<file path="src/rtl/prog_counter_if.sv">
// Control/status bundle for prog_counter; the master drives the controls,
// the counter (slave) returns the count and strobes.
interface prog_counter_if #(
    parameter int WIDTH = 8
);
    logic             en_p;
    logic             en_t;
    logic             load;
    logic [WIDTH-1:0] d;
    logic [WIDTH-1:0] term;
    logic             up;
    logic             one_shot;
    logic [WIDTH-1:0] q;
    logic             rco;
    logic             tick;
    logic             done;

    modport master (
        output en_p, en_t, load, d, term, up, one_shot,
        input  q, rco, tick, done
    );

    modport slave (
        input  en_p, en_t, load, d, term, up, one_shot,
        output q, rco, tick, done
    );
endinterface

</file>
<file path="src/rtl/prog_counter.sv">
// Prescaled up/down counter with programmable terminal count, parallel load,
// periodic or one-shot mode, and a cascadable ripple-carry output.
module prog_counter #(
    parameter int WIDTH    = 8,
    parameter int PRESCALE = 10000
) (
    input  logic          clk,
    input  logic          clr,
    prog_counter_if.slave bus
);
    localparam int            PW       = (PRESCALE > 1) ? $clog2(PRESCALE) : 1;
    localparam logic [PW-1:0] PRE_LAST = PW'(PRESCALE - 1);

    logic [PW-1:0]    pre_cnt;
    logic [WIDTH-1:0] q_r;
    logic [WIDTH-1:0] q_adv;
    logic             done_r;
    logic             en;
    logic             eoc;
    logic             tick_w;

    assign en     = bus.en_p & bus.en_t;
    assign eoc    = bus.up ? (q_r == bus.term) : (q_r == '0);
    assign tick_w = en & (pre_cnt == PRE_LAST);

    // Plain +/-1 step; the end-of-count wrap/reload is chosen in the register block.
    always_comb begin
        q_adv = q_r;
        if (bus.up) q_adv = q_r + WIDTH'(1);
        else        q_adv = q_r - WIDTH'(1);
    end

    always_ff @(posedge clk) begin
        if (clr) begin
            q_r     <= '0;
            pre_cnt <= '0;
            done_r  <= 1'b0;
        end else if (bus.load) begin
            q_r     <= bus.d;
            pre_cnt <= '0;
            done_r  <= 1'b0;
        end else if (en) begin
            pre_cnt <= tick_w ? '0 : pre_cnt + PW'(1);
            if (tick_w) begin
                if (bus.one_shot) begin
                    // Once done is set, q is frozen until load/clr or a switch to periodic.
                    if (!done_r) begin
                        if (eoc) done_r <= 1'b1;
                        else     q_r    <= q_adv;
                    end
                end else begin
                    done_r <= 1'b0;
                    if (eoc) q_r <= bus.up ? '0 : bus.term;
                    else     q_r <= q_adv;
                end
            end
        end
    end

    assign bus.q    = q_r;
    assign bus.done = done_r;
    assign bus.tick = tick_w;
    assign bus.rco  = bus.en_t & eoc;
endmodule
</file>
<file path="src/flat_wrapper.sv">
// flat-port wrapper written by rule: the top's interface ports become plain ports
module prog_counter_flat 
#(
    parameter int WIDTH    = 8,
    parameter int PRESCALE = 10000
)
  (clk, clr, bus_en_p, bus_en_t, bus_load, bus_d, bus_term, bus_up, bus_one_shot, bus_q, bus_rco, bus_tick, bus_done);
  prog_counter_if #(.WIDTH(WIDTH)) bus_i ();
  input  logic clk;
  input  logic clr;
  input wire logic [$bits(bus_i.en_p)-1:0] bus_en_p;
  input wire logic [$bits(bus_i.en_t)-1:0] bus_en_t;
  input wire logic [$bits(bus_i.load)-1:0] bus_load;
  input wire logic [$bits(bus_i.d)-1:0] bus_d;
  input wire logic [$bits(bus_i.term)-1:0] bus_term;
  input wire logic [$bits(bus_i.up)-1:0] bus_up;
  input wire logic [$bits(bus_i.one_shot)-1:0] bus_one_shot;
  output wire logic [$bits(bus_i.q)-1:0] bus_q;
  output wire logic [$bits(bus_i.rco)-1:0] bus_rco;
  output wire logic [$bits(bus_i.tick)-1:0] bus_tick;
  output wire logic [$bits(bus_i.done)-1:0] bus_done;
  assign bus_i.en_p = bus_en_p;
  assign bus_i.en_t = bus_en_t;
  assign bus_i.load = bus_load;
  assign bus_i.d = bus_d;
  assign bus_i.term = bus_term;
  assign bus_i.up = bus_up;
  assign bus_i.one_shot = bus_one_shot;
  assign bus_q = bus_i.q;
  assign bus_rco = bus_i.rco;
  assign bus_tick = bus_i.tick;
  assign bus_done = bus_i.done;
  prog_counter #(.WIDTH(WIDTH), .PRESCALE(PRESCALE)) u_core (.clk(clk), .clr(clr), .bus(bus_i));
endmodule
</file>
<file path="config.mk">
export PLATFORM = asap7
export DESIGN_NAME = prog_counter_flat
export DESIGN_NICKNAME = d
export VERILOG_FILES = /design/src/rtl/prog_counter_if.sv /design/src/rtl/prog_counter.sv /design/src/flat_wrapper.sv
export SDC_FILE = /design/constraint.sdc
export NUM_CORES = 1
export LEC_CHECK = 0
export BUFFER_PORTS_ARGS = -buffer_cell BUFx2_ASAP7_75t_R
export CAP_MARGIN = 20
export CORE_MARGIN = 2
export CORE_UTILIZATION = 60
export CORNER = BC
export DETAILED_ROUTE_END_ITERATION = 7
export PLACE_DENSITY_LB_ADDON = 0.15
export SETUP_SLACK_MARGIN = 10.0
export SKIP_LAST_GASP = 1
export SYNTH_ARGS = -nofsm -noshare
export SYNTH_HDL_FRONTEND = slang
export SYNTH_SLANG_ARGS = --single-unit
</file>
<file path="constraint.sdc">
# times in ps, capacitances in fF
create_clock -name clk -period 550 [get_ports clk]
set_input_delay 55 -clock clk [delete_from_list [all_inputs] [get_ports clk]]
set_output_delay 55 -clock clk [all_outputs]
set_load 2 [all_outputs]
</file>
==> out/results.tsv, run 1 <==
metric	value	unit
grt_use_total	5.94	%
max_freq	3460	MHz
cts_buffer_depth	2	
crit_arrival	234	ps
numPortBuffers	33	
crit_chain	XNOR2x2 -> OR5x1 -> NOR3x1 -> OA21x2 -> BUFx2	
wirelength	552	microns
startpoint_type	flop	
root_buffer	BUFx2	
area_growth	11.0	%
crit_family	flip-flops	
fp.dieH	10.6	microns
synth_ff_type	DFFHQNx1	
yosysTopAreaCell	DFFHQNx1	
slew_headroom	72.1	%
place_hpwl	439	microns
r2r_cells	7	
vias	2012	
setup-violations-final	0	
numCtsBuffers	3	
ys_top_cells_by_area	DFFHQNx1 26%, XNOR2x2 8.7%, OA21x2 6.7%, OR3x1 5.4%, AND3x1 5.1%	
clk_latency	37	ps
grt_pass1_wl	876	microns
path_class	flop to output port	
cts_tree	done	
status	finished, final reports clean	
ys_warn_count	1	
cap_violations	0	
synth_top_area_share	26.0	%
dieArea	111	sq um
rows	23	
fin_crit_sh	52.6	%
diodes	0	
netlist_instances	207	
syn_nets	231	
dpl_worst_slack	295	ps
r2r_end	u_core.bus.q[6]	
hold_buffers	0	
power_leakage	17.7	nW
r2r_start	u_core.bus.q[0]	
reg2reg_slack	302	ps
ctsHtreeMaxLevel	1	
synth.distinct_cells	35	
clock-sinks	23	
cp_num_buf_inv	1	
clkTransAtPathRegs	30	ps
holdCritStartpoint	clr	
critPathMaxFanout	10	
coreArea	40.2	sq um
slowest_delay	77	ps
cts_setup_buffers	0	
slew_violations	0	
drive_gt1_share	42.0	%
min_path_type	input port to flop	
drc_errors	0	
irDropWorstVdd	3030	uV
wl_per_cell	1.99	microns
drtPass1Iterations	3	
ys_ff_latch	23	
async_flop_share	0	%
hold_end	u_core.bus.q[2]	
fin_util	71.1	%
grt_max_degree	16	
finalNetCount	256	
ant_nets	0	
die_width	10.6	microns
grt_setup_unrepaired	no	
grt_pass1_vias	1780	
initial_core_util	64.1	%
gp_congestion	0.578	
min_path_cells	3	
setup_ws	261	ps
synth.yosys.seq_area_share	26.0	%
drtIter0Drc	97	
pin_count	34	
postSynthAreaPerCell	0.125	sq um
finClkSkew	3.49	ps
netlist_area	25.8	sq um
cellPowerDensity	5630	mW/mm^2
critPathSlowestCell	DFFHQNx1	
synth_common_cells	23 x DFFHQNx1, 18 x INVx1, 17 x OA21x2, 16 x OR3x1, 15 x AND3x1	
vias_per_cell	7.26	
worstMarginPinSlew	89.4	ps
hold_violations	0	
cts.repair.resized	0	
grt_overflow_total	0	
crit_required	495	ps
period_minus_slack	289	ps
endpoint_kind	output port	
fin_setup_tns	0	ps
yosysMostFrequentCell	DFFHQNx1	
sequential cells by signal (all words and copies together), names as in the netlist:
| register | cells |
|---|---|
| u_core.pre_cnt | 14 |
| u_core.bus.q | 8 |
| u_core.bus.done | 1 |
cells in the final DEF (no fill, tap or decap), drive strengths merged:
master	synthesis	final
AO221	7	7
NOR2	13	13
AO21	4	4
BUF	13	37
NAND2	7	7
XNOR2	15	15
AO31	1	1
INV	21	21
OR2	5	5
AND2	8	8
AO32	7	7
AO22	1	1
AND4	2	2
OA21	17	17
OAI21	4	4
OR4	5	5
AND3	15	15
XOR2	5	5
OR5	4	4
FA	1	1
AND5	2	2
NOR3	2	2
NAND3	1	1
AOI21	2	2
OA211	6	6
DFFHQN	23	23
OR3	16	16
power by group:
part | switching (mW) | internal, mW
clock | 0.0201 | 0.0198
combinational | 0.0203 | 0.0292
sequential | 0.00632 | 0.0653
worst min-delay path: stages:
cell and delay (ps):
BUFx2 12, NOR2x1 6, AO32x1 13
worst max path at each step:
stage,cells past startpoint,end,slack (ps),from
floorplan,6,u_core.pre_cnt[10],317,u_core.pre_cnt[0]
global placement,6,u_core.bus.q[7],299,bus_up
detailed placement,8,u_core.bus.q[6],295,bus_up
CTS,5,bus_rco,263,u_core.bus.q[0]
global route,5,bus_rco,256,u_core.bus.q[0]
finish,5,bus_rco,261,u_core.bus.q[0]
per-layer routing:
metal | global-route usage [%] | vias to the layer above | wire, microns
M5 | 1.08 | 0 | 13
M3 | 10.3 | 168 | 240
M4 | 2.21 | 13 | 66
M7 | 0 | - | 0
M2 | 15.2 | 1050 | 232
M1 | - | 781 | -
M6 | 0 | 0 | 0
area by class of cell:
| cell class | instances | area [sq um] |
|---|---|---|
| multi-input cells | 150 | 16.6 |
| fillers | 204 | 11.6 |
| flip-flops and latches | 23 | 6.71 |
| repair buffers | 33 | 2.41 |
| well taps | 46 | 1.34 |
| inverters | 21 | 1.08 |
| clock buffers | 4 | 0.452 |
cell families (layout without fill, tap and decap cells):
group | count (synthesis) | count (layout) | share of synthesized area, %
adder cells (fa/ha/maj) | 1 | 1 | 0.792
XOR/XNOR | 20 | 20 | 12.5
flip-flops | 23 | 23 | 26.0
AO/OA/AOI/OAI | 49 | 49 | 22.1
buffers and inverters | 34 | 58 | 9.50
AND/OR/NAND/NOR | 80 | 80 | 29.1
per-stage QoR:
| stage | instance area [sq um] | power, mW | instances | hold slack [ps] |
|---|---|---|---|---|
| after floorplan | 25.8 | 0.116 | 207 | 47.8 |
| after global placement | 28.2 | 0.123 | 273 | 49.6 |
| after detailed placement | 28.2 | 0.123 | 273 | 50.3 |
| after CTS | 28.6 | 0.161 | 277 | 35.6 |
| after global routing | 28.6 | 0.165 | 277 | 34.1 |
| final | 28.6 | 0.161 | 277 | 35.8 |
Note: power is estimated with default switching activity, not from simulation.
==> run 2: changes to the inputs <==
--- a/config.mk
+++ b/config.mk
@@ -8,7 +8,7 @@
 export BUFFER_PORTS_ARGS = -buffer_cell BUFx2_ASAP7_75t_R
 export CAP_MARGIN = 20
 export CORE_MARGIN = 2
-export CORE_UTILIZATION = 60
+export CORE_UTILIZATION = 57
 export CORNER = BC
 export DETAILED_ROUTE_END_ITERATION = 7
 export PLACE_DENSITY_LB_ADDON = 0.15
==> constraint.sdc (replaced) <==
# times in ps, capacitances in fF
create_clock -name clk -period 300 [get_ports clk]
set_input_delay 30 -clock clk [delete_from_list [all_inputs] [get_ports clk]]
set_output_delay 30 -clock clk [all_outputs]
set_load 2 [all_outputs]
==> run 2 against run 1 <==
  * Power up 83%
  * Sequential power rose by 82%
  * Largest cell class unchanged
  * Count of clock-buffer cells in the layout did not move
==> out/results.tsv, run 2 (synthesis results as in run 1) <==
metric	value	unit
max_freq	3850	MHz
hold_violations	0	
cap_violations	0	
numPortBuffers	33	
drc_errors	0	
power_leakage	17.8	nW
finalNonFillerCells	280	
cts_setup_buffers	0	
drtIter0Drc	48	
fp.dieH	10.7	microns
coreArea	43.0	sq um
initial_core_util	59.9	%
gp_congestion	0.621	
layout_commonest_cell	BUFx2	
root_buffer	BUFx2	
r2r_start	u_core.bus.q[0]	
ctsHtreeMaxLevel	1	
slew_headroom	74.3	%
holdCritStartpoint	clr	
fin_setup_tns	0	ps
worstMarginPinSlew	82.4	ps
finClkSkew	3.20	ps
pin_count	34	
vias	2050	
finalNetCount	257	
clkTransAtPathRegs	30	ps
placedCellCount	276	
grt_setup_unrepaired	no	
wirelength	543	microns
status	finished, final reports clean	
setup.worst_path.start	u_core.bus.q[0]	
irDropWorstVdd	2100	uV
numCtsBuffers	3	
clk_latency	36	ps
min_path_type	input port to flop	
setup-violations-final	0	
grt_pass1_vias	1922	
grt_overflow_total	0	
area_growth	11.5	%
die_width	10.7	microns
grt_pass1_wl	881	microns
clock-sinks	23	
drive_gt1_share	42.2	%
diodes	0	
ant_nets	0	
cts_tree	done	
dieArea	115	sq um
vias_per_cell	7.32	
crit_arrival	229	ps
drtPass1Iterations	4	
wl_per_cell	1.94	microns
crit_required	270	ps
startpoint_type	flop	
fin_crit_sh	86.5	%
period_minus_slack	259	ps
rows	24	
cts.repair.resized	0	
endpoint_kind	output port	
final_cell_mix	36 x BUFx2, 23 x DFFHQNx1, 18 x INVx1	
critPathMaxFanout	10	
hold_buffers	0	
cts_buffer_depth	2	
slew_violations	0	
cellPowerDensity	10200	mW/mm^2
largest_register	u_core.pre_cnt	
grt_use_total	5.89	%
place_hpwl	441	microns
grt_max_degree	16	
path_class	flop to output port	
largest_reg_flops	14	
## run 2: per-layer routing
layer	vias up	routed length (microns)	share of wire, %	track usage, %
M7	-	0	0	0
M2	1099	174	32	11.1
M4	34	40	7.4	1.29
M5	0	35	6.4	2.32
M3	134	292	54	13.5
M6	0	0	0	0
M1	783	-	-	-
## run 2: area by class of cell
class	count	area, sq um
Sequential cell	23	6.71
Tap cell	48	1.40
Timing Repair Buffer	34	2.49
Inverter	21	1.08
Fill cell	259	14.3
Clock buffer	4	0.452
Multi-Input combinational cell	150	16.6
## run 2: final timing paths
kind              depth (start not counted)                  to  slack, ps
hold / removal                            3     u_core.bus.q[2]         12
hold reg to reg                           2  u_core.pre_cnt[13]         52
setup / recovery                          5             bus_rco         41
setup reg to reg                          7     u_core.bus.q[6]         54
## run 2: critical path, stage by stage (launching register included)
cell      delay [ps]
DFFHQNx1          75
XNOR2x2           35
OR5x1             35
NOR3x1            14
OA21x2            18
BUFx2             14
## run 2: through the flow
stage          cell area, sq um  total power, mW  hold WS (ps)  utilization, %  worst slack (ps)
5_1_grt                    28.8            0.304          11.5            66.8              33.1
3_5_place_dp               28.3            0.226          50.1            65.8              56.3
6_report                   28.8            0.294          12.1            66.8              40.5
4_1_cts                    28.8            0.295          11.6            66.8              41.6
3_3_place_gp               28.3            0.225          49.2            65.8              58.9
2_1_floorplan              25.8            0.212          36.7               -              67.1
## run 2: report_power, final
part	internal [mW]	switching, mW
combinational	0.0540	0.0384
sequential	0.120	0.00994
clock	0.0363	0.0361
total	0.210	0.0844
==> run 3: changes to the inputs <==
--- a/config.mk
+++ b/config.mk
@@ -5,10 +5,10 @@
 export SDC_FILE = /design/constraint.sdc
 export NUM_CORES = 1
 export LEC_CHECK = 0
-export BUFFER_PORTS_ARGS = -buffer_cell BUFx2_ASAP7_75t_R
+export BUFFER_PORTS_ARGS = -buffer_cell BUFx4_ASAP7_75t_R
 export CAP_MARGIN = 20
 export CORE_MARGIN = 2
-export CORE_UTILIZATION = 57
+export CORE_UTILIZATION = 43
 export CORNER = BC
 export DETAILED_ROUTE_END_ITERATION = 7
 export PLACE_DENSITY_LB_ADDON = 0.15
==> run 3 against run 2 <==
  * Via count is 3.7% lower
  * Largest cell class unchanged
  * Die area increased by 20%
  * Sequential power hardly changed
  * Non-clock buffer count did not move
  * First-iteration DRC count is 40% higher
  * Core utilization decreased by 15 points
  * Combinational power is 6.8% higher
  * Worst hold slack better by 2.3 ps
  * Power up 2.8%
==> out/results.tsv, run 3 (synthesis results as in run 1) <==
metric	value	unit
status	finished, final reports clean	
ff_latch_area	6.71	sq um
cts_buffer_depth	2	
grt_pass1_wl	904	microns
wirelength_m2	195	microns
fin_crit_sh	86.7	%
reg2reg_slack	53	ps
grt_overflow_total	0	
fin_util	51.7	%
min_path_cells	3	
m3_usage	11.4	%
wl_m3	304	microns
max_freq	3840	MHz
area_growth	16.2	%
startpoint_type	flop	
rows	28	
holdCritStartpoint	clr	
grt_pass1_vias	1879	
cellPowerDensity	10100	mW/mm^2
wl_per_cell	1.94	microns
layout_commonest_cell	BUFx4	
hold_slack	14.4	ps
crit_arrival	230	ps
diodes	0	
dieArea	138	sq um
power.total	0.303	mW
numPortBuffers	33	
top_usage_layer	M3	
clock-sinks	23	
r2r_end	u_core.bus.done	
period_minus_slack	260	ps
r2r_start	u_core.bus.q[3]	
crit_chain	XNOR2x2 -> OR5x1 -> NOR3x1 -> OA21x2 -> BUFx4	
wl_m4	33	microns
cp_num_buf_inv	1	
grt_setup_unrepaired	no	
numCtsBuffers	3	
root_buffer	BUFx2	
endpoint_kind	output port	
cts.repair.resized	0	
hold_violations	0	
ant_nets	0	
grt_use_total	4.95	%
worstMarginPinSlew	81.1	ps
hold_buffers	0	
hold_end	u_core.bus.q[2]	
drive_gt1_share	42.2	%
drc_errors	0	
setup-violations-final	0	
min_path_type	input port to flop	
r2r_cells	6	
crit_required	270	ps
vias_per_cell	6.85	
final_cell_mix	33 x BUFx4, 23 x DFFHQNx1, 18 x INVx1	
dpl_worst_slack	54.4	ps
cts_setup_buffers	0	
wirelength	560	microns
critPathMaxFanout	10	
fp.dieH	11.7	microns
slew_headroom	74.7	%
largest_register	u_core.pre_cnt	
slowest_delay	74	ps
initial_core_util	44.5	%
coreArea	58.0	sq um
largest_reg_flops	14	
cts_tree	done	
vias	1974	
slew_violations	0	
drtIter0Drc	67	
multiInputGateArea	16.6	sq um
clk_latency	37	ps
clkTransAtPathRegs	32	ps
pin_count	34	
grtUsagem4	1.10	%
grt_max_degree	16	
path_class	flop to output port	
finalNetCount	257	
gp_congestion	0.571	
use_m2	9.74	%
irDropWorstVdd	2860	uV
fillers	335	
ctsHtreeMaxLevel	1	
place_hpwl	453	microns
critPathSlowestCell	DFFHQNx1	
power_leakage	18.9	nW
setup_ws	39.8	ps
drtPass1Iterations	4	
finClkSkew	4.19	ps
fin_setup_tns	0	ps
die_width	11.7	microns
cap_violations	0	
crit_family	flip-flops	
run 3: final cells by class:
cell class / instances / area share (%)
Clock buffer: 4 / 1.51
Inverter: 21 / 3.60
Multi-Input combinational cell: 150 / 55.5
Sequential cell: 23 / 22.4
Tap cell: 56 / 5.45
Timing Repair Buffer: 34 / 11.5
run 3: worst register-to-register path, stage by stage (launching register included):
cell,delay [ps]
DFFHQNx1,75
INVx8,10
OR5x1,41
OA211x2,27
OA211x2,37
NOR2x1,23
OA211x2,24
run 3: worst max path at each step:
stage	start	endpoint	depth (start not counted)	slack, ps
floorplan	u_core.pre_cnt[0]	u_core.pre_cnt[10]	6	67
global placement	u_core.bus.q[3]	u_core.bus.q[7]	6	55
detailed placement	u_core.bus.q[3]	u_core.bus.q[7]	6	54
CTS	u_core.bus.q[0]	bus_rco	5	40
global route	u_core.bus.q[0]	bus_rco	5	34
finish	u_core.bus.q[0]	bus_rco	5	40
run 3: per-layer routing:
metal	share of wire, %	up-vias
M4	5.9	28
M7	0	-
M1	-	783
M2	35	1069
M5	4.8	0
M3	54	94
M6	0	0
run 3: per-stage QoR:
stage	cell area (sq um)	cells
floorplan	25.8	207
finish	29.9	288
global route	29.9	288
global placement	29.5	284
CTS	29.9	288
detailed placement	29.5	284
run 3: power by group:
part	switching (mW)	leakage, nW	internal (mW)	total (mW)
Sequential	0.00965	3.76	0.120	0.129
Clock	0.0382	0.359	0.0364	0.0746
Combinational	0.0385	14.8	0.0602	0.0988
Total	0.0864	18.9	0.216	0.303
